This run uses the IHP SG13G2 PDK with a modified .lib file. The gates' delay, capacitance and power values were changed, so the results differ from those of the original IHP SG13G2. The other PDK files (.lef, .gds, wire RC) are unchanged.

$ cat src/rtl/ysram_arbiter.sv
// rtl/ysram_arbiter.sv - two-requester round-robin read arbiter for the Y-matrix SRAM
module ysram_arbiter #(
    parameter int ADDR_W = 11,
    parameter int DATA_W = 256,
    parameter int RD_LAT = 2,
    parameter int ROWS   = 1500
) (
    input  logic              clock,
    input  logic              reset,
    input  logic              hold,
    input  logic              rowReq_valid,
    input  logic [ADDR_W-1:0] rowReq_addr,
    output logic              rowReq_ready,
    input  logic              adrReq_valid,
    input  logic [ADDR_W-1:0] adrReq_addr,
    output logic              adrReq_ready,
    output logic              sram_ce,
    output logic [ADDR_W-1:0] sram_addr,
    input  logic [DATA_W-1:0] sram_rdata,
    output logic              rowRsp_valid,
    output logic              adrRsp_valid,
    output logic [DATA_W-1:0] rsp_data,
    output logic              rsp_err,
    output logic              busy
);

    localparam logic [31:0] ROWS_U = 32'(ROWS);

    // r_rst_done keeps both readies low for the first cycle after reset release
    logic              r_rst_done;
    // r_rr_adr = 1 means the address engine wins the next contention
    logic              r_rr_adr;
    logic [ADDR_W-1:0] r_sram_addr;
    logic [DATA_W-1:0] r_rsp_data;
    // tag pipeline: stage k is valid k+1 cycles after acceptance
    logic [RD_LAT:0]   r_tag_v;
    logic [RD_LAT:0]   r_tag_adr;
    logic [RD_LAT:0]   r_tag_err;

    logic              w_en;
    logic              w_row_gnt;
    logic              w_adr_gnt;
    logic              w_accept;
    logic [ADDR_W-1:0] w_addr;
    logic              w_err;
    logic              w_ce;

    // grant selection: sole requester wins, contention goes to the pointer's side
    always_comb begin
        w_en      = reset & r_rst_done & ~hold;
        w_row_gnt = w_en & rowReq_valid & (~adrReq_valid | ~r_rr_adr);
        w_adr_gnt = w_en & adrReq_valid & (~rowReq_valid | r_rr_adr);
        w_accept  = w_row_gnt | w_adr_gnt;
        w_addr    = w_row_gnt ? rowReq_addr : adrReq_addr;
        w_err     = (32'(w_addr) >= ROWS_U);
        w_ce      = w_accept & ~w_err;
    end

    assign rowReq_ready = w_row_gnt;
    assign adrReq_ready = w_adr_gnt;
    assign sram_ce      = w_ce;
    assign sram_addr    = w_ce ? w_addr : r_sram_addr;

    // responses come straight off the last tag stage; masked while reset is low
    assign rowRsp_valid = reset & r_tag_v[RD_LAT] & ~r_tag_adr[RD_LAT];
    assign adrRsp_valid = reset & r_tag_v[RD_LAT] &  r_tag_adr[RD_LAT];
    assign rsp_err      = reset & r_tag_v[RD_LAT] &  r_tag_err[RD_LAT];
    assign rsp_data     = r_rsp_data;
    assign busy         = rowReq_valid | adrReq_valid | (|r_tag_v);

    // reset-release flag and round-robin pointer (moves only on an accept)
    always_ff @(posedge clock) begin
        if (!reset) begin
            r_rst_done <= 1'b0;
            r_rr_adr   <= 1'b0;
        end else begin
            r_rst_done <= 1'b1;
            if (w_accept) begin
                r_rr_adr <= w_row_gnt;
            end
        end
    end

    // remember the last issued SRAM address so it holds between reads
    always_ff @(posedge clock) begin
        if (!reset) begin
            r_sram_addr <= '0;
        end else if (w_ce) begin
            r_sram_addr <= w_addr;
        end
    end

    // shift {valid, requester, err} one stage per cycle; reset drops in-flight reads
    always_ff @(posedge clock) begin
        if (!reset) begin
            r_tag_v   <= '0;
            r_tag_adr <= '0;
            r_tag_err <= '0;
        end else begin
            r_tag_v   <= {r_tag_v[RD_LAT-1:0], w_accept};
            r_tag_adr <= {r_tag_adr[RD_LAT-1:0], w_adr_gnt};
            r_tag_err <= {r_tag_err[RD_LAT-1:0], w_err};
        end
    end

    // capture SRAM data in the cycle it is valid; error slots load zero
    always_ff @(posedge clock) begin
        if (!reset) begin
            r_rsp_data <= '0;
        end else if (r_tag_v[RD_LAT-1]) begin
            r_rsp_data <= r_tag_err[RD_LAT-1] ? '0 : sram_rdata;
        end
    end

endmodule

$ cat config.mk
export PLATFORM = ihp-sg13g2
export DESIGN_NAME = ysram_arbiter
export DESIGN_NICKNAME = d
export VERILOG_FILES = /design/src/rtl/ysram_arbiter.sv
export SDC_FILE = /design/constraint.sdc
export NUM_CORES = 1
export LEC_CHECK = 0
export BUFFER_PORTS_ARGS = -buffer_cell sg13g2_buf_4
export CAP_MARGIN = 20
export CORE_MARGIN = 20
export CORE_UTILIZATION = 52
export DETAILED_ROUTE_END_ITERATION = 7
export LIB_FILES = /design/modified/sg13g2_stdcell_typ_1p20V_25C.lib
export PLACE_DENSITY = 0.94
export RECOVER_POWER = 100
export SYNTH_ARGS = -nofsm -noshare
export SYNTH_HDL_FRONTEND = slang
export SYNTH_SLANG_ARGS = --single-unit
$ cat constraint.sdc
create_clock -name clock -period 2.7 [get_ports clock]
set_clock_uncertainty 0.15 [all_clocks]
set_input_delay 0.81 -clock clock [delete_from_list [all_inputs] [get_ports clock]]
set_output_delay 0.81 -clock clock [all_outputs]
set_load 0.005 [all_outputs]
$ cat ihp-sg13g2_excerpts/config.mk
# From ihp-sg13g2/config.mk (excerpt)
# The design's config.mk overrides what is set with ?=.
export DONT_USE_CELLS += \
sg13g2_lgcp_1 \
sg13g2_sighold \
sg13g2_slgcp_1 \
sg13g2_dfrbp_2
export CORE_MARGIN ?= 17.5
export PLACE_DENSITY ?= 0.65
export MIN_ROUTING_LAYER    ?= Metal2
export MAX_ROUTING_LAYER    ?= Metal5
$ cat ihp-sg13g2_excerpts/tech.lef
# From ihp-sg13g2/lef/sg13g2_tech.lef (excerpt)
LAYER Metal2
  TYPE ROUTING ;
  DIRECTION VERTICAL ;
  PITCH 0.48 ;
  WIDTH 0.20 ;
END Metal2
LAYER Metal3
  TYPE ROUTING ;
  DIRECTION HORIZONTAL ;
  PITCH 0.42 ;
  WIDTH 0.20 ;
END Metal3
LAYER Metal4
  TYPE ROUTING ;
  DIRECTION VERTICAL ;
  PITCH 0.48 ;
  WIDTH 0.20 ;
END Metal4
LAYER Metal5
  TYPE ROUTING ;
  DIRECTION HORIZONTAL ;
  PITCH 0.42 ;
  WIDTH 0.20 ;
END Metal5
# From ihp-sg13g2/lef/sg13g2_stdcell.lef (excerpt)
SITE CoreSite
  CLASS CORE ;
  SIZE 0.48 BY 3.78 ;
END CoreSite
$ cat ihp-sg13g2_excerpts/setRC.tcl
# From ihp-sg13g2/setRC.tcl (excerpt)
# kohm/um and pF/um, for estimates until the routed wires are extracted.
set_layer_rc -layer Metal2 -resistance 2.53519E-03 -capacitance 1.69121E-04
set_layer_rc -layer Metal3 -resistance 1.54329E-03 -capacitance 1.82832E-04
set_layer_rc -layer Metal4 -resistance 6.31424E-04 -capacitance 1.66454E-04
set_layer_rc -layer Metal5 -resistance 6.84051E-04 -capacitance 8.57431E-05
set_wire_rc -signal -resistance 2.07259E-03 -capacitance 1.73072E-04
set_wire_rc -clock -resistance 2.48603E-03 -capacitance 1.44812E-04
$ cat ihp-sg13g2_excerpts/modified/cells.lib
/* modified .lib (not the original values) */
/* An excerpt, not the whole library; the values are the modified ones that the flow read. Cells:
   for some kinds of gate, the type with the most instances after synthesis of run 1. Some cells of
   the worst setup path after synthesis of run 1 are included. Some of that path's arcs have their
   delay table, with only the index points near the path's slews and loads. Of an arc's conditions,
   only those that set its delay on the path are kept. Further tables are examples, with their first
   few index points only. Other cells, attributes and tables are omitted. */
/* /design/modified/sg13g2_stdcell_typ_1p20V_25C.lib (modified) */
library (sg13g2_stdcell_typ_1p20V_25C) {
  delay_model : table_lookup;
  capacitive_load_unit (1,pf);
  leakage_power_unit : "1pW";
  time_unit : "1ns";
  voltage_unit : "1V";
  nom_voltage : 1.2;
  power_lut_template (POWER_7x7ds1) {
    variable_1 : input_transition_time;
    variable_2 : total_output_net_capacitance;
  }
  lu_table_template (TIMING_DELAY_7x7ds1) {
    variable_1 : input_net_transition;
    variable_2 : total_output_net_capacitance;
  }
  power_lut_template (passive_POWER_7x1ds1) {
    variable_1 : input_transition_time;
  }
  cell (sg13g2_a22oi_1) {
    area : 10.8486;
    cell_leakage_power : 91.6509;
    pin (Y) {
      direction : "output";
      function : "!((A1*A2)+(B1*B2))";
      max_capacitance : 0.3;
      timing () {
        related_pin : "A1";
        timing_sense : negative_unate;
        timing_type : combinational;
        cell_rise (TIMING_DELAY_7x7ds1) {
          index_1 ("0.0186, 0.0966, 0.174");
          index_2 ("0.001, 0.0234, 0.039");
          values ( \
            "0.0578606, 0.198539, 0.295043", \
            "0.08777, 0.234176, 0.331079", \
            "0.105556, 0.26384, 0.36161" \
          );
        }
      }
      internal_power () {
        related_pin : "B2";
        rise_power (POWER_7x7ds1) {
          index_1 ("0.0186, 0.0966");
          index_2 ("0.001, 0.0234");
          values ( \
            "0.00236625, 0.00258969", \
            "0.00212411, 0.00238293" \
          );
        }
      }
    }
    pin (A1) {
      direction : "input";
      capacitance : 0.00338293;
    }
    pin (A2) {
      direction : "input";
      capacitance : 0.0033743;
    }
    pin (B1) {
      direction : "input";
      capacitance : 0.00331128;
    }
    pin (B2) {
      direction : "input";
      capacitance : 0.00328678;
    }
  }
  cell (sg13g2_and2_1) {
    area : 9.072;
    cell_leakage_power : 83.9421;
    pin (X) {
      direction : "output";
      function : "(A*B)";
      max_capacitance : 0.3;
      timing () {
        related_pin : "A";
        timing_sense : positive_unate;
        timing_type : combinational;
        cell_rise (TIMING_DELAY_7x7ds1) {
          index_1 ("0.0186, 0.0966");
          index_2 ("0.001, 0.0234, 0.039");
          values ( \
            "0.0583418, 0.118872, 0.157331", \
            "0.0866687, 0.148056, 0.186447" \
          );
        }
      }
    }
    pin (A) {
      direction : "input";
      capacitance : 0.00287309;
    }
    pin (B) {
      direction : "input";
      capacitance : 0.00286582;
    }
  }
  cell (sg13g2_buf_1) {
    area : 7.2576;
    cell_leakage_power : 66.1902;
    pin (X) {
      direction : "output";
      function : "A";
      max_capacitance : 0.3;
    }
    pin (A) {
      direction : "input";
      capacitance : 0.00248973;
    }
  }
  cell (sg13g2_buf_2) {
    area : 9.072;
    pin (X) {
      direction : "output";
      function : "A";
      max_capacitance : 0.6;
      timing () {
        related_pin : "A";
        timing_sense : positive_unate;
        timing_type : combinational;
        cell_fall (TIMING_DELAY_7x7ds1) {
          index_1 ("0.0186, 0.0966");
          index_2 ("0.001, 0.0468");
          values ( \
            "0.0482277, 0.0968287", \
            "0.0768897, 0.126518" \
          );
        }
      }
    }
    pin (A) {
      direction : "input";
      capacitance : 0.00288119;
    }
  }
  cell (sg13g2_dfrbpq_1) {
    area : 48.9888;
    cell_leakage_power : 362.466;
    pin (Q) {
      direction : "output";
      function : "IQ";
      max_capacitance : 0.3;
      timing () {
        related_pin : "CLK";
        timing_sense : non_unate;
        timing_type : rising_edge;
        cell_rise (TIMING_DELAY_7x7ds1) {
          index_1 ("0.0186, 0.0966, 0.174");
          index_2 ("0.001, 0.0234");
          values ( \
            "0.129739, 0.183891", \
            "0.160923, 0.215553", \
            "0.182228, 0.236757" \
          );
        }
      }
    }
    pin (CLK) {
      direction : "input";
      capacitance : 0.00249271;
      internal_power () {
        rise_power (passive_POWER_7x1ds1) {
          index_1 ("0.0186, 0.0966, 0.174");
          values ( \
            "0.00695948, 0.00671611, 0.00673275" \
          );
        }
      }
    }
    pin (D) {
      direction : "input";
      capacitance : 0.00127766;
    }
    pin (RESET_B) {
      direction : "input";
      capacitance : 0.00457799;
    }
    ff (IQ,IQN) {
      clear : "RESET_B'";
      clocked_on : "CLK";
      next_state : "D";
    }
  }
  cell (sg13g2_inv_1) {
    area : 5.4432;
    cell_leakage_power : 29.6115;
    pin (Y) {
      direction : "output";
      function : "!(A)";
      max_capacitance : 0.3;
    }
    pin (A) {
      direction : "input";
      capacitance : 0.00217926;
    }
  }
  cell (sg13g2_inv_2) {
    area : 7.2576;
    pin (Y) {
      direction : "output";
      function : "!(A)";
      max_capacitance : 0.6;
      timing () {
        related_pin : "A";
        timing_sense : negative_unate;
        timing_type : combinational;
        cell_rise (TIMING_DELAY_7x7ds1) {
          index_1 ("0.0186, 0.0966, 0.174");
          index_2 ("0.001, 0.0468");
          values ( \
            "0.0110867, 0.0522673", \
            "0.0208714, 0.0785639", \
            "0.0256224, 0.0992651" \
          );
        }
      }
    }
    pin (A) {
      direction : "input";
      capacitance : 0.00431291;
    }
  }
  cell (sg13g2_mux2_1) {
    area : 18.144;
    cell_leakage_power : 108.389;
    pin (X) {
      direction : "output";
      function : "(!S*A0)+(S*A1)";
      max_capacitance : 0.3;
      timing () {
        related_pin : "S";
        timing_sense : negative_unate;
        timing_type : combinational;
        when : "(A0 * !A1)";
        cell_fall (TIMING_DELAY_7x7ds1) {
          index_1 ("0.0186, 0.0966, 0.174");
          index_2 ("0.001, 0.0234");
          values ( \
            "0.128905, 0.190356", \
            "0.159953, 0.221337", \
            "0.179737, 0.241012" \
          );
        }
      }
    }
    pin (A0) {
      direction : "input";
      capacitance : 0.00269713;
    }
    pin (A1) {
      direction : "input";
      capacitance : 0.00279807;
    }
    pin (S) {
      direction : "input";
      capacitance : 0.0048988;
    }
  }
  cell (sg13g2_nand3_1) {
    area : 9.072;
    cell_leakage_power : 61.9012;
    pin (Y) {
      direction : "output";
      function : "!(A*B*C)";
      max_capacitance : 0.3;
    }
    pin (A) {
      direction : "input";
      capacitance : 0.00293737;
    }
    pin (B) {
      direction : "input";
      capacitance : 0.00306968;
    }
    pin (C) {
      direction : "input";
      capacitance : 0.00303875;
    }
  }
  cell (sg13g2_nand3b_1) {
    area : 12.7008;
    pin (Y) {
      direction : "output";
      function : "!(!A_N*B*C)";
      max_capacitance : 0.3;
      timing () {
        related_pin : "A_N";
        timing_sense : positive_unate;
        timing_type : combinational;
        cell_fall (TIMING_DELAY_7x7ds1) {
          index_1 ("0.0186, 0.0966, 0.174");
          index_2 ("0.001, 0.0234, 0.039");
          values ( \
            "0.0464503, 0.130575, 0.187501", \
            "0.0657025, 0.149839, 0.206927", \
            "0.0775505, 0.161732, 0.218935" \
          );
        }
      }
    }
    pin (A_N) {
      direction : "input";
      capacitance : 0.00226701;
    }
    pin (B) {
      direction : "input";
      capacitance : 0.00303255;
    }
    pin (C) {
      direction : "input";
      capacitance : 0.00304964;
    }
  }
  cell (sg13g2_nor2_1) {
    area : 7.2576;
    cell_leakage_power : 29.0232;
    pin (Y) {
      direction : "output";
      function : "!(A+B)";
      max_capacitance : 0.3;
      timing () {
        related_pin : "A";
        timing_sense : negative_unate;
        timing_type : combinational;
        cell_rise (TIMING_DELAY_7x7ds1) {
          index_1 ("0.0186, 0.0966");
          index_2 ("0.001, 0.0234, 0.039");
          values ( \
            "0.0390115, 0.160813, 0.244307", \
            "0.0610179, 0.189757, 0.273533" \
          );
        }
      }
      internal_power () {
        related_pin : "B";
        rise_power (POWER_7x7ds1) {
          index_1 ("0.0186, 0.0966, 0.174");
          index_2 ("0.001, 0.0234");
          values ( \
            "0.0021685, 0.0025741", \
            "0.00208752, 0.0023282", \
            "0.00223711, 0.00230673" \
          );
        }
      }
    }
    pin (A) {
      direction : "input";
      capacitance : 0.00261498;
    }
    pin (B) {
      direction : "input";
      capacitance : 0.00251039;
    }
  }
  cell (sg13g2_o21ai_1) {
    area : 9.072;
    cell_leakage_power : 75.984;
    pin (Y) {
      direction : "output";
      function : "!((A1+A2)*B1)";
      max_capacitance : 0.3;
      timing () {
        related_pin : "A1";
        timing_sense : negative_unate;
        timing_type : combinational;
        cell_rise (TIMING_DELAY_7x7ds1) {
          index_1 ("0.0186, 0.0966, 0.174");
          index_2 ("0.001, 0.0234, 0.039");
          values ( \
            "0.0681783, 0.2281, 0.337604", \
            "0.0972553, 0.261153, 0.370945", \
            "0.116162, 0.28944, 0.399635" \
          );
        }
      }
    }
    pin (A1) {
      direction : "input";
      capacitance : 0.00293325;
    }
    pin (A2) {
      direction : "input";
      capacitance : 0.00290632;
    }
    pin (B1) {
      direction : "input";
      capacitance : 0.00279238;
    }
  }
  cell (sg13g2_or3_1) {
    area : 12.7008;
    cell_leakage_power : 60.9615;
    pin (X) {
      direction : "output";
      function : "(A+B+C)";
      max_capacitance : 0.3;
      timing () {
        related_pin : "B";
        timing_sense : positive_unate;
        timing_type : combinational;
        cell_fall (TIMING_DELAY_7x7ds1) {
          index_1 ("0.0186, 0.0966");
          index_2 ("0.001, 0.0234");
          values ( \
            "0.106329, 0.168568", \
            "0.129706, 0.192167" \
          );
        }
      }
    }
    pin (A) {
      direction : "input";
      capacitance : 0.00272394;
    }
    pin (B) {
      direction : "input";
      capacitance : 0.00265401;
    }
    pin (C) {
      direction : "input";
      capacitance : 0.00252323;
    }
  }
  cell (sg13g2_tiehi) {
    area : 7.2576;
    cell_leakage_power : 27.2911;
    pin (L_HI) {
      direction : "output";
      function : "1";
    }
  }
}
(results with the modified .lib)
[Word level (Yosys, flattened, before mapping)]
Cells that the tools add are included.
Word-level totals
  register bits: 278
  input bits: 283
  output and inout bits: 274
  logic and storage cells: 35
Operators by class
  order comparisons: 1
  muxes and demuxes: 4
  bitwise logic cells: 22
  reductions and logical operators: 1
Operators with widths (number)
  2-to-1 mux 256 bit: 1
  2-to-1 mux 11 bit: 2
  bitwise AND 1 bit: 11
  greater-or-equal comparator 11 bit (second input constant): 1
  NOT 1 bit: 6
  OR 1 bit: 5
  OR reduction 3 bit: 1
  2-to-1 mux 1 bit: 1

[Longest topological paths before layout]
Gate-level depths: netlist of run 1.
  word-level depth: 9
  gate-level depth with buffers: 8
  depth with buffers taken out: 6

[Worst setup path before layout of run 1]
No wires, ideal clock.
  path type: in2out
  start point: in hold
  end point: out sram_addr[2]
  data arrival time: 1464 ps
  required time: 1740 ps
  setup slack: 276 ps
  stages on the path: 7
  path buffers: 2
  cell sequence: nand3b_1 > or3_1 > buf_2 > inv_2 > buf_8 > mux2_1 > mux2_1
On the way
  longest elaborated chain between the ends: 9
  elaborated cells on any way between the ends: 12
  those cells by class: 1 x order compare; 2 x mux; 9 x bitwise
RTL lines
  start: declaration: RTL line 10  | input logic hold,
  NOT 1 bit *: RTL line 50  | w_en = reset & r_rst_done & ~hold;
  bitwise AND 1 bit *: RTL line 50
  bitwise AND 1 bit * (2 in series): RTL line 51  | w_row_gnt = w_en & rowReq_valid & (~adrReq_valid | ~r_rr_adr);
  net rowReq_ready: RTL line 13  | output logic rowReq_ready,
  2-to-1 mux 11 bit: RTL line 54  | w_addr = w_row_gnt ? rowReq_addr : adrReq_addr;
  greater-or-equal comparator 11 bit: RTL line 55  | w_err = (32'(w_addr) >= ROWS_U);
  NOT 1 bit: RTL line 56  | w_ce = w_accept & ~w_err;
  bitwise AND 1 bit: RTL line 56
  2-to-1 mux 11 bit *
  end: declaration: RTL line 18  | output logic [ADDR_W-1:0] sram_addr,
Mark *: on every way through the listed nets, which the timed path passes. The rest lies on a longest branch.

[Final worst setup path of run 1]
  start point: in reset
  end point: out sram_addr[6]
On the way
  longest elaborated chain between the ends: 9
  elaborated cells on any way between the ends: 12
  those cells by class: 1 x order compare; 2 x mux; 9 x bitwise
RTL lines
  start: declaration: RTL line 9  | input logic reset,
  bitwise AND 1 bit * (2 in series): RTL line 50
  bitwise AND 1 bit (2 in series): RTL line 51
  2-to-1 mux 11 bit: RTL line 54
  greater-or-equal comparator 11 bit: RTL line 55
  NOT 1 bit: RTL line 56
  bitwise AND 1 bit: RTL line 56
  2-to-1 mux 11 bit *
Every way passes the cells marked *; elsewhere a longest branch is shown, timed or not.

[Cells and area after synthesis of run 1, for the excerpt's cell types]
Instances and area
  dfrbpq_1: number 278, area of all instances 13618.9 um^2
  nor2_1: number 266, area of all instances 1930.5 um^2
  a22oi_1: number 256, area of all instances 2777.2 um^2
  buf_1: number 60, area of all instances 435.5 um^2
  buf_2: number 30, area of all instances 272.2 um^2
  mux2_1: number 28, area of all instances 508.0 um^2
  and2_1: number 17, area of all instances 154.2 um^2
  inv_1: number 9, area of all instances 49.0 um^2
  nand3_1: number 5, area of all instances 45.4 um^2
  o21ai_1: number 3, area of all instances 27.2 um^2
  nand3b_1: number 2, area of all instances 25.4 um^2
  or3_1: number 1, area of all instances 12.7 um^2
  inv_2: number 1, area of all instances 7.3 um^2
  tiehi: number 1, area of all instances 7.3 um^2
  types not in the excerpt (11): number 25, area of all instances 313.9 um^2
  total: number 982, area of all instances 20184.6 um^2

[Cell delays on the worst setup path before layout of run 1]
No wires, ideal clock.
Launch
  path type: in2out
  input arrival: 0.8100 ns
Arc by arc
  nand3b_1: timing arc A_N -> Y, edges fall -> fall, input slew 0.0000 ns, fanout 5, output load 0.0153 pF, arc delay 0.0957 ns, output arrival 0.9057 ns
  or3_1: timing arc B -> X, edges fall -> fall, input slew 0.0918 ns, fanout 1, output load 0.0028 pF, arc delay 0.1334 ns, output arrival 1.0391 ns
  buf_2: timing arc A -> X, edges fall -> fall, input slew 0.0283 ns, fanout 6, output load 0.0208 pF, arc delay 0.0729 ns, output arrival 1.1120 ns
  inv_2: timing arc A -> Y, edges fall -> rise, input slew 0.0353 ns, fanout 4, output load 0.0221 pF, arc delay 0.0337 ns, output arrival 1.1457 ns
  buf_8: timing arc A -> X, edges rise -> rise, input slew 0.0335 ns, fanout 10, output load 0.0441 pF, arc delay 0.0632 ns, output arrival 1.2089 ns
  mux2_1: timing arc S -> X, edges rise -> fall, input slew 0.0283 ns, fanout 2, output load 0.0053 pF, arc delay 0.1446 ns, output arrival 1.3535 ns
  mux2_1: timing arc A0 -> X, edges fall -> fall, input slew 0.0384 ns, fanout 1, output load 0.0050 pF, arc delay 0.1102 ns, output arrival 1.4638 ns
At the end point
  data arrival time: 1.4638 ns
  required time: 1.7400 ns
  setup slack: 0.2762 ns

(results with the modified .lib)
==> metrics.md, run 1 <==
| Metric | Value |
|---|---|
| Status | `finished clean` |
| Fillers | `1083` |
| Library cells used by synthesis | `25` |
| I/O pin count | `557` |
| Initial antenna violation count | `0` |
| # diodes | `0` |
| DP HPWL | `~54000 microns` |
| Final net count | `between 2k and 2.5k` |
| First drt pass iteration count | `5` |
| Top cells by count, synth | `dfrbpq_1 (278), nor2_1 (266), a22oi_1 (256)` |
| Synth Register Bits | `about 280` |
| Fin. Hold Viols | `0` |
| Vias per cell | `6.56` |
| Metal3 Wirelength | `around 29000 microns` |
| Sequential share of the synthesized area | `67.5%` |
| Fin crit period | `2.66 ns` |
| Wl on Metal2 | `~39000 microns` |
| Iter 0 DRT Violations | `1302` |
| Total wire length | `77400 microns` |
| Yosys top cell area share | `67.5%` |
| Hold-fix buffers, CTS | `0` |
| Largest net degree at the start of global routing | `9` |
| Remaining DRCs | `0` |
| DR vias | `around 13k` |
| Post-DRT Antenna Nets | `0` |
| FMAX | `376 MHz` |
| Max-fanout violation count | `0` |
| Worst setup EP type | `primary output` |
| Design Power | `7970 uW` |
| IR drop worst, VDD | `5.60 mV` |
| Finish-stage setup viols | `0` |
| Leak Pwr | `0.383 uW` |
| Tapcells | `0` |
| Metal4 routed WL | `8880 microns` |
| Worst path required time | `1.74 ns` |
| Most common cell in the netlist | `dfrbpq_1` |
| Max-Cap Viols | `0` |
| Share of cells above drive strength 1 | `18.4%` |
| P&R area growth vs syn | `58.6%` |
| Top layer reached by signal wires | `Metal5` |
| Root buffer cell | `buf_8` |
| Critical path class | `primary input to primary output` |
| Normalized max-slew margin | `81.7%` |
| Placer Congestion | `0.626` |
| Tot GR Track Use | `17.4%` |
| Cells after synthesis | `982` |
| Least-Margin Pin Slew | `0.460 ns` |
| Synth Area per Inst | `20.6 sq um` |
| CP arrival | `between 1.5 and 2 ns` |
| Hold path cells | `1` |
| Die Y | `about 240 microns` |
| Final period util | `98.5%` |
| Worst hold path type | `flop to flop` |
| Clock buffer depth | `3` |
| CP Launch Type | `primary input` |
| DIE WIDTH | `237 microns` |
| Unrepaired setup endpoints after global routing | `false` |
| Starting Density | `53.2%` |
| Vias in the first global route | `between 10k and 15k` |
| PD cells | `roughly 250 nW/um^2` |
| DR WL/cell | `40.4 microns` |
| Num CTS Buffers | `44` |
| Final TNS setup | `0 ns` |
| Leading area contributor after synthesis | `dfrbpq_1` |
| Grt total ovfl | `0` |
| Ys flop type | `dfrbpq_1` |
| Clock Pin Slew Worst Setup and Hold Paths | `0.02 ns` |
| CTS tree | `built` |
| Ys Warns | `1` |
| Netlist Area Pre-Place | `between 20000 and 25000 sq um` |
| Die ar. | `about 56000 sq um` |
| Fin Hold WS | `0.0687 ns` |
| Num Clock Sinks | `about 280` |
| CP max FO | `7` |
| Synth top area cells | `dfrbpq_1 (67%), a22oi_1 (14%), nor2_1 (9.6%)` |
| Final slew viol count | `0` |
| Core area | `37900 sq um` |
| Worst r2r path cells | `11` |
| Placed Instances | `about 1.9k` |
| Cts repair resizes | `0` |
| Worst-Skew Late Latency | `roughly 0.23 ns` |
| H-tree depth | `3` |
| IO Port Bufs | `556` |
| Num rows | `51` |
| First-pass GRT wire length | `between 100000 and 150000 microns` |
| Cell Count, Final, Fillers Out | `1917` |
==> cells in the final DEF (no fill, tap or decap), types with 17 or more instances in the layout <==
master / netlist / layout
a22oi_1: 256 / 256
mux2_1: 28 / 28
buf_4: 0 / 293
dlygate4sd2_1: 0 / 181
nor2_1: 266 / 266
dfrbpq_1: 278 / 278
buf_1: 60 / 221
tiehi: 1 / 278
buf_16: 0 / 40
and2_1: 17 / 17
==> layer usage <==
metal | global-route usage (%) | vias up
Metal1 | - | 5335
Metal2 | 47.4 | 6254
Metal3 | 22.3 | 972
Metal4 | 2.93 | 20
Metal5 | 0 | -
==> report_power, final <==
part | internal [uW] | total [uW] | switching (uW)
clock | 2490 | 3760 | 1270
combinational | 311 | 597 | 285
sequential | 3580 | 3610 | 30.2
total | 6390 | 7970 | 1590
==> critical path, stage by stage <==
cell      delay, ns
buf_4          0.06
nand3b_1       0.12
or3_1          0.19
inv_2          0.07
buf_8          0.08
mux2_1         0.17
mux2_1         0.12
buf_1          0.08
==> per-stage QoR <==
step	worst slack, ns	instance area (sq um)	utilization, %
after floorplan	0.276	22200	-
after global placement	0.0985	30600	80.6
after detailed placement	0.0348	30600	80.6
after CTS	0.0201	32600	86.0
after global routing	0.00130	32000	84.4
final	0.0398	32000	84.4
==> registers in the layout (all words and copies together), names as in the netlist <==
| signal | count |
|---|---|
| r_rr_adr | 1 |
| r_rst_done | 1 |
| r_sram_addr | 11 |
| r_tag_adr | 3 |
| r_tag_err | 3 |
| r_tag_v | 3 |
| rsp_data | 256 |
==> path summary, 6_finish.rpt <==
path                            slack, ns            to          from
worst min-delay path                 0.07  r_tag_adr[2]  r_tag_adr[1]
worst max-delay path                 0.04  sram_addr[6]         reset
worst min register to register       0.07  r_tag_adr[2]  r_tag_adr[1]
worst max register to register       0.79  rsp_data[88]    r_tag_v[1]
==> what timing repair did <==
action                     CTS  global route
setup endpoints to repair    5             6
setup buffers                2             2
pin swaps                    1             3
hold endpoints to repair     0             0
==> layout make-up <==
class	count	area, sq um	share of cell area (%)
Sequential cell	278	13600	42.5
Tie cell	278	2020	6.30
Timing Repair Buffer	701	8570	26.8
Inverter	10	56.2	0.176
Clock inverter	1	7.26	0.0227
Multi-Input combinational cell	600	5720	17.9
Clock buffer	49	2030	6.33
==> cell families after synthesis <==
family | after synthesis | share of synthesized area (%)
other | 1 | 0.0360
AOI/OAI and AO/OA | 264 | 14.2
buffers and inverters | 103 | 4.13
DFF | 278 | 67.5
and+or+nand+nor | 308 | 11.7
muxes | 28 | 2.52
Note: power is estimated with default switching activity, not from simulation.
==> run 2: changes to the inputs <==
--- a/config.mk
+++ b/config.mk
@@ -7,9 +7,10 @@
 export LEC_CHECK = 0
-export BUFFER_PORTS_ARGS = -buffer_cell sg13g2_buf_4
 export CAP_MARGIN = 20
 export CORE_MARGIN = 20
-export CORE_UTILIZATION = 52
+export CORE_UTILIZATION = 65
+export CTS_CLUSTER_SIZE = 5
 export DETAILED_ROUTE_END_ITERATION = 7
+export DONT_BUFFER_PORTS = 1
 export LIB_FILES = /design/modified/sg13g2_stdcell_typ_1p20V_25C.lib
-export PLACE_DENSITY = 0.94
+export PLACE_DENSITY = 0.93
 export RECOVER_POWER = 100
==> constraint.sdc (replaced) <==
create_clock -name clock -period 2.7 [get_ports clock]
set_clock_uncertainty 0.15 [all_clocks]
set_input_delay 0.135 -clock clock [delete_from_list [all_inputs] [get_ports clock]]
set_output_delay 0.135 -clock clock [all_outputs]
set_load 0.005 [all_outputs]
(results with the modified .lib)
==> run 2 against run 1 <==
Compared with the run above:
- the run now fails in 4_1_cts
- synthesized area unchanged
- synthesized cell count unchanged
==> metrics.md, run 2 <==
| Metric | Value |
|---|---|
| Status | `stopped before the end (was finished clean)` |
| Stage where the run ended | `4_1_cts` |
| Log Error | `[ERROR DPL-0033] detailed placement checks failed during check placement.` |
| Synth Area per Inst | `20.6 sq um (unchanged)` |
| Top cells by count, synth | `dfrbpq_1 (278), nor2_1 (266), a22oi_1 (256) (unchanged)` |
| Synth Register Bits | `278 (unchanged)` |
| DP HPWL | `45800 microns (was 54200 microns)` |
| Post-CTS setup buffers | `0 (was 2)` |
| Netlist Area Pre-Place | `20200 sq um (unchanged)` |
| H-tree depth | `3 (unchanged)` |
| IO Port Bufs | `0 (was 556)` |
| Cts repair resizes | `0 (unchanged)` |
| Num CTS Buffers | `65 (was 44)` |
| Starting Density | `67.6% (was 53.2%)` |
| Library cells used by synthesis | `25 (unchanged)` |
| Leading area contributor after synthesis | `dfrbpq_1 (unchanged)` |
| XOR/XNOR share of the synthesized area | `0% (unchanged)` |
| Cells after synthesis | `982 (unchanged)` |
| Simple-gate share of the synthesized area | `11.7% (unchanged)` |
| Yosys top cell area share | `67.5% (unchanged)` |
| Num rows | `45 (was 51)` |
| Root buffer cell | `buf_8 (unchanged)` |
| Die Y | `216 microns (was 237 microns)` |
| DIE WIDTH | `216 microns (was 237 microns)` |
| Synth top area cells | `dfrbpq_1 (67%), a22oi_1 (14%), nor2_1 (9.6%) (unchanged)` |
| Ys Warns | `1 (unchanged)` |
| Post-synthesis mux area share | `2.52% (unchanged)` |
| Sequential share of the synthesized area | `67.5% (unchanged)` |
| Compound-Gate Fraction of Synth Area | `14.2% (unchanged)` |
| Ys flop type | `dfrbpq_1 (unchanged)` |
| Clock buffer depth | `3 (unchanged)` |
| Most common cell in the netlist | `dfrbpq_1 (unchanged)` |
| I/O pin count | `557 (unchanged)` |
| Largest family of logic cells by synthesized area | `compound AO/OA/AOI/OAI gates (unchanged)` |
| Placer Congestion | `0.687 (was 0.626)` |
| Hold-fix buffers, CTS | `273 (was 0)` |
| Num Clock Sinks | `278 (unchanged)` |
==> run 2: cell counts after synthesis <==
No cell type changed its count.
==> run 2: logic make-up after synthesis <==
kind of cell           count (synthesis)
multiplexers                          28
other                                  1
AO/OA/AOI/OAI                        264
AND/OR/NAND/NOR                      308
buffers and inverters                103
flip-flops                           278
==> run 2: per-stage QoR <==
| stage | utilization [%] | area (sq um) | std cells | hold slack [ns] | setup slack [ns] |
|---|---|---|---|---|---|
| 3_3_place_gp | 74.9 | 22400 | 1297 | 0.0176 | 1.25 |
| 3_5_place_dp | 74.9 | 22400 | 1297 | 0.0180 | 1.11 |
| 2_1_floorplan | - | 22200 | 1259 | 0.0118 | 1.63 |
==> run 3: changes to the inputs <==
CORE_UTILIZATION = 40   (was 65)
CTS_CLUSTER_SIZE = not set   (was 5)
PLACE_DENSITY = not set   (was 0.93)
PLACE_DENSITY_LB_ADDON = 0.15   (was not set)
(results with the modified .lib)
==> run 3 against run 2 <==
Compared with the run above:
- the run now ends clean
==> metrics.md, run 3 (synthesized netlist as in run 1, its figures left out) <==
| Metric | Value |
|---|---|
| Normalized max-slew margin | `84.8%` |
| Most common cell after layout, fill and taps aside | `dlygate4sd3_1` |
| # diodes | `0` |
| Iter 0 DRT Violations | `586` |
| Worst-Skew Late Latency | `between 0.2 and 0.25 ns` |
| Tapcells | `0` |
| Max stage delay on crit path | `~0.30 ns` |
| DR vias | `9703` |
| DP HPWL | `43700 microns (was 45800 microns)` |
| Num CTS Buffers | `44 (was 65)` |
| First-pass GRT wire length | `82100 microns` |
| Remaining DRCs | `0` |
| PD cells | `about 270 nW/um^2` |
| Crit path max-delay cell type | `dlygate4sd3_1` |
| DR WL/cell | `between 30 and 40 microns` |
| Pre-CTS setup slack | `0.960 ns (was 1.11 ns)` |
| DIE WIDTH | `265 microns (was 216 microns)` |
| Max reg flops | `256` |
| CTS tree | `built` |
| GR peak layer | `Metal2` |
| CP Buf/Inv Count | `7` |
| Root buffer cell | `buf_8 (unchanged)` |
| Setup WS post-layout | `0.521 ns` |
| Fin. Hold Viols | `0` |
| I/O pin count | `557 (unchanged)` |
| Leak Pwr | `0.759 uW` |
| Fin Hold WS | `~0.036 ns` |
| Fin crit period | `2.18 ns` |
| CP arrival | `2.17 ns` |
| First drt pass iteration count | `5` |
| IO Port Bufs | `0 (unchanged)` |
| Core area | `49100 sq um` |
| Share of cells above drive strength 1 | `~3.3%` |
| Num Clock Sinks | `278 (unchanged)` |
| Die Y | `265 microns (was 216 microns)` |
| Max-Cap Viols | `0` |
| Cts repair resizes | `0 (unchanged)` |
| Unrepaired setup endpoints after global routing | `false` |
| Final TNS setup | `0 ns` |
| Design Power | `7860 uW` |
| Placer Congestion | `0.615 (was 0.687)` |
| Fillers | `2377` |
| Final core utilization | `59.2%` |
| Metal2 Use GR | `between 20% and 30%` |
| Worst hold path type | `primary input to flop` |
| H-tree depth | `3 (unchanged)` |
| Worst path required time | `between 2 and 3 ns` |
| Die ar. | `roughly 70000 sq um` |
| Vias in the first global route | `between 9k and 10k` |
| Status | `finished clean (was stopped before the end)` |
| Total wire length | `58100 microns` |
| Grt total ovfl | `0` |
| Tot GR Track Use | `10.4%` |
| Worst setup EP type | `flop` |
| Num rows | `58 (was 45)` |
| Most frequent cells in the layout | `dlygate4sd3_1 (285), dfrbpq_1 (278), tiehi (278)` |
| Clock Pin Slew Worst Setup and Hold Paths | `0.02 ns` |
| Finish-stage setup viols | `0` |
| Clock buffer depth | `3 (unchanged)` |
| Metal3 usage in global routing | `between 10% and 20%` |
| Post-DRT Antenna Nets | `0` |
| FMAX | `459 MHz` |
| Critical path class | `primary input to flop` |
| GR Util Metal4 | `0.440%` |
| P&R area growth vs syn | `44.0%` |
| Least-Margin Pin Slew | `0.381 ns` |
| IR drop worst, VDD | `6.30 mV` |
| CP max FO | `8` |
| Post-CTS setup buffers | `0 (unchanged)` |
| Final slew viol count | `0` |
| Final period util | `80.7%` |
| Max-fanout violation count | `0` |
| Vias per cell | `~5.9` |
| Initial antenna violation count | `0` |
| Starting Density | `41.1% (was 67.6%)` |
| Final net count | `1913` |
| CP Launch Type | `primary input` |
| Top delay family on crit path | `buffers and inverters` |
| Cell Chain, Critical Path | `dlygate4sd3_1 -> buf_1 -> buf_1 -> nand3b_1 -> or3_1 -> inv_1 -> buf_1 -> mux2_1 -> dlygate4sd3_1 -> mux2_1 -> dlygate4sd3_1` |
| Largest net degree at the start of global routing | `20` |
run 3: path summary, 6_finish.rpt:
check | from | slack (ns) | to | cells past startpoint
worst min-delay path | adrReq_addr[10] | 0.04 | r_sram_addr[10] | 3
worst min register to register | r_tag_err[0] | 0.07 | r_tag_err[1] | 1
worst max-delay path | reset | 0.52 | r_sram_addr[0] | 11
worst max register to register | r_rst_done | 0.83 | r_sram_addr[0] | 8
run 3: area by class of cell:
cell class | instances | area (sq um) | share of cell area [%]
multi-input combinational | 600 | 5730 | 19.7
tie | 278 | 2020 | 6.94
clock inverter | 1 | 7.26 | 0.0250
clock buffer | 49 | 2030 | 6.97
sequential | 278 | 13600 | 46.8
inverter | 10 | 54.4 | 0.187
timing repair buffer | 418 | 5620 | 19.3
run 3: tightest hold or removal path: stages:
cell and delay [ns]:
a21o_1 0.12, nor2_1 0.09, nor4_2 0.05
run 3: per-stage QoR:
stage / cell area, sq um / instances
global placement: 22400 / 1296
finish: 29100 / 1634
detailed placement: 22400 / 1296
CTS: 28800 / 1617
floorplan: 22200 / 1259
global route: 29100 / 1634
run 3: layer usage:
layer   routed length, microns  vias to the layer above
Metal5                       0                        -
Metal1                       -                     4761
Metal2                   29700                     4630
Metal3                   26200                      312
Metal4                    2210                        0
run 3: power by group:
part	total, uW	switching (uW)	internal (uW)
Combinational	510	216	294
Clock	3720	1230	2490
Sequential	3630	44.7	3580
run 3: timing repair:
item,in CTS,in global routing
endpoints found under the hold margin,277,8
endpoints found under the setup margin,0,0
hold buffers,271,14
==> run 4: changes to the inputs <==
clock period = 1.84 ns   (was 2.7 ns; I/O delays follow)
(results with the modified .lib)
==> run 4 against run 3 <==
Compared with the run above:
- the run now ends with hold timing unresolved
- critical endpoint is now r_sram_addr[5]
- worst hold slack got worse by 0.039 ns
- largest power group unchanged
- sequential share of layout area decreased by 0.076 points
- sequential power increased by 47%
- highest routed layer is now Metal5
- combinational power increased by 48%
==> metrics.md, run 4 (synthesized netlist as in run 1, its figures left out) <==
| Metric | Value |
|---|---|
| Max reg flops | `256 (unchanged)` |
| Remaining DRCs | `0 (unchanged)` |
| Dpl cell area | `22400 sq um (about the same)` |
| CP max FO | `8 (unchanged)` |
| Max-Cap Viols | `0 (unchanged)` |
| Clock buffer depth | `3 (unchanged)` |
| Max stage delay on crit path | `0.33 ns (was 0.30 ns)` |
| Starting Density | `41.1% (unchanged)` |
| Total wire length | `59000 microns (was 58100 microns)` |
| Num rows | `58 (unchanged)` |
| Fillers | `2362 (was 2377)` |
| Most common cell after layout, fill and taps aside | `dlygate4sd3_1 (unchanged)` |
| CTS tree | `built (unchanged)` |
| # diodes | `0 (unchanged)` |
| Worst Setup EP | `r_sram_addr[5] (was r_sram_addr[0])` |
| Reg-to-reg slack, setup | `0.29 ns (was 0.83 ns)` |
| Vias per cell | `5.97 (was 5.94)` |
| DP HPWL | `43900 microns (was 43700 microns)` |
| Share of cells above drive strength 1 | `3.48% (was 3.30%)` |
| Grt total ovfl | `0 (unchanged)` |
| Violated checks | `hold timing` |
| Tot GR Track Use | `10.5% (was 10.4%)` |
| Worst setup EP type | `flop (unchanged)` |
| Most frequent CP cell | `dlygate4sd3_1` |
| CP Launch Point | `reset (unchanged)` |
| Crit path max-delay cell type | `dlygate4sd3_1 (unchanged)` |
| Status | `finished, violations left (was finished clean)` |
| Reg-to-reg endpoint | `r_sram_addr[5] (was r_sram_addr[0])` |
| Final net count | `1918 (was 1913)` |
| Root buffer cell | `buf_8 (unchanged)` |
| Leak Pwr | `0.761 uW (was 0.759 uW)` |
| Post-DRT Antenna Nets | `0 (unchanged)` |
| Worst path required time | `1.83 ns (was 2.69 ns)` |
| Cell Chain, Critical Path | `dlygate4sd3_1 -> buf_1 -> buf_2 -> nand3b_1 -> or3_1 -> o21ai_1 -> dlygate4sd3_1 -> mux2_1 -> dlygate4sd3_1 (was dlygate4sd3_1 -> buf_1 -> buf_1 -> nand3b_1 -> or3_1 -> inv_1 -> buf_1 -> mux2_1 -> dlygate4sd3_1 -> mux2_1 -> dlygate4sd3_1)` |
| Critical path class | `primary input to flop (unchanged)` |
| DR WL/cell | `36.0 microns (was 35.6 microns)` |
| Placer Congestion | `0.611 (was 0.615)` |
| Final slew viol count | `0 (unchanged)` |
| Core area | `49100 sq um (unchanged)` |
| Fin crit period | `1.76 ns` |
| Vias in the first global route | `9731 (was 9857)` |
| Most frequent cells in the layout | `dlygate4sd3_1 (286), dfrbpq_1 (278), tiehi (278) (was dlygate4sd3_1 (285), dfrbpq_1 (278), tiehi (278))` |
| PD cells | `396 nW/um^2 (was 270 nW/um^2)` |
| I/O pin count | `557 (unchanged)` |
| FMAX | `567 MHz` |
| DR vias | `9782 (was 9703)` |
| Die ar. | `70100 sq um (unchanged)` |
| Worst hold path type | `primary input to flop (unchanged)` |
| Max-fanout violation count | `0 (unchanged)` |
| Iter 0 DRT Violations | `524 (was 586)` |
| Finished Cell Area | `29100 sq um (about the same)` |
| Least-Margin Pin Slew | `0.220 ns (was 0.381 ns)` |
| First drt pass iteration count | `4 (was 5)` |
| Finish-stage setup viols | `0 (unchanged)` |
| Critical R2R Launch | `r_rst_done (unchanged)` |
| Final TNS setup | `0 ns (unchanged)` |
| Hold_sp | `rowReq_valid (was adrReq_addr[10])` |
| Die Y | `265 microns (unchanged)` |
| CP Launch Type | `primary input (unchanged)` |
| First-pass GRT wire length | `82300 microns (was 82100 microns)` |
| Worst r2r path cells | `6 (was 8)` |
| IO Port Bufs | `0 (unchanged)` |
| DIE WIDTH | `265 microns (unchanged)` |
| CP arrival | `1.75 ns (was 2.17 ns)` |
| Normalized max-slew margin | `91.2% (was 84.8%)` |
| Unrepaired setup endpoints after global routing | `false (unchanged)` |
| P&R area growth vs syn | `44.2% (was 44.0%)` |
| Initial antenna violation count | `0 (unchanged)` |
| Num CTS Buffers | `44 (unchanged)` |
| Worst-Skew Late Latency | `0.23 ns (about the same)` |
| Largest net degree at the start of global routing | `20 (unchanged)` |
| IR drop worst, VDD | `6.01 mV (was 6.30 mV)` |
| Clock Pin Slew Worst Setup and Hold Paths | `0.02 ns (about the same)` |
| Tapcells | `0 (unchanged)` |
| Fin. Hold Viols | `1 (was 0)` |
| H-tree depth | `3 (unchanged)` |
| Final period util | `a little over nine tenths` |
| Num Clock Sinks | `278 (unchanged)` |
| Fin Hold WS | `-0.00301 ns (was 0.0365 ns)` |
## run 4: timing repair
item | CTS | global route
endpoints found under the hold margin | 278 | 8
resized for setup | 0 | 2
setup buffers | 0 | 0
setup endpoints to repair | 0 | 14
hold buffers | 271 | 15
## run 4: per-stage QoR
stage	total power, uW	worst slack, ns	cells	util (%)	hold WS (ns)
2_1_floorplan	5560	0.824	1259	-	-0.0312
6_report	11500	0.0755	1639	59.3	-0.00301
3_3_place_gp	5660	0.526	1300	45.7	-0.0251
3_5_place_dp	5670	0.468	1300	45.7	-0.0256
5_1_grt	11900	0.0193	1639	59.3	0.00668
4_1_cts	11500	0.0442	1621	58.8	-0.108
## run 4: report_power, final
part	switching [uW]	total [uW]	internal, uW
clock	1790	5440	3650
sequential	65.7	5320	5260
combinational	322	756	434
total	2180	11500	9350
## run 4: area by class of cell
type                       instances  area [sq um]  area share (%)
clock inverter                     1          7.26          0.0249
inverter                          10          56.2           0.193
tie                              278          2020            6.93
timing repair buffer             423          5670            19.5
clock buffer                      49          2030            6.96
multi-input combinational        600          5730            19.7
sequential                       278         13600            46.8
## run 4: critical path, delay by kind of cell
kind | cells | cell delay (ns)
AOI/OAI and AO/OA | 1 | 0.15
buffers and inverters | 5 | 1.09
muxes | 1 | 0.08
and+or+nand+nor | 2 | 0.34
## run 4: layer usage
metal / vias up / track usage [%] / wire (microns)
Metal5: - / 0 / 1
Metal3: 320 / 16.9 / 26800
Metal4: 2 / 0.384 / 2160
Metal2: 4695 / 25.7 / 30000
Metal1: 4765 / - / -
## run 4: how the worst min path moves through the flow
stage / endpoint / slack (ns) / depth (start not counted)
after global routing: r_rr_adr / 0.007 / 4
final: r_rr_adr / -0.003 / 4
after floorplan: r_rst_done / -0.03 / 0
after detailed placement: r_rst_done / -0.03 / 0
after CTS: r_sram_addr[5] / -0.11 / 3
after global placement: r_rst_done / -0.03 / 0
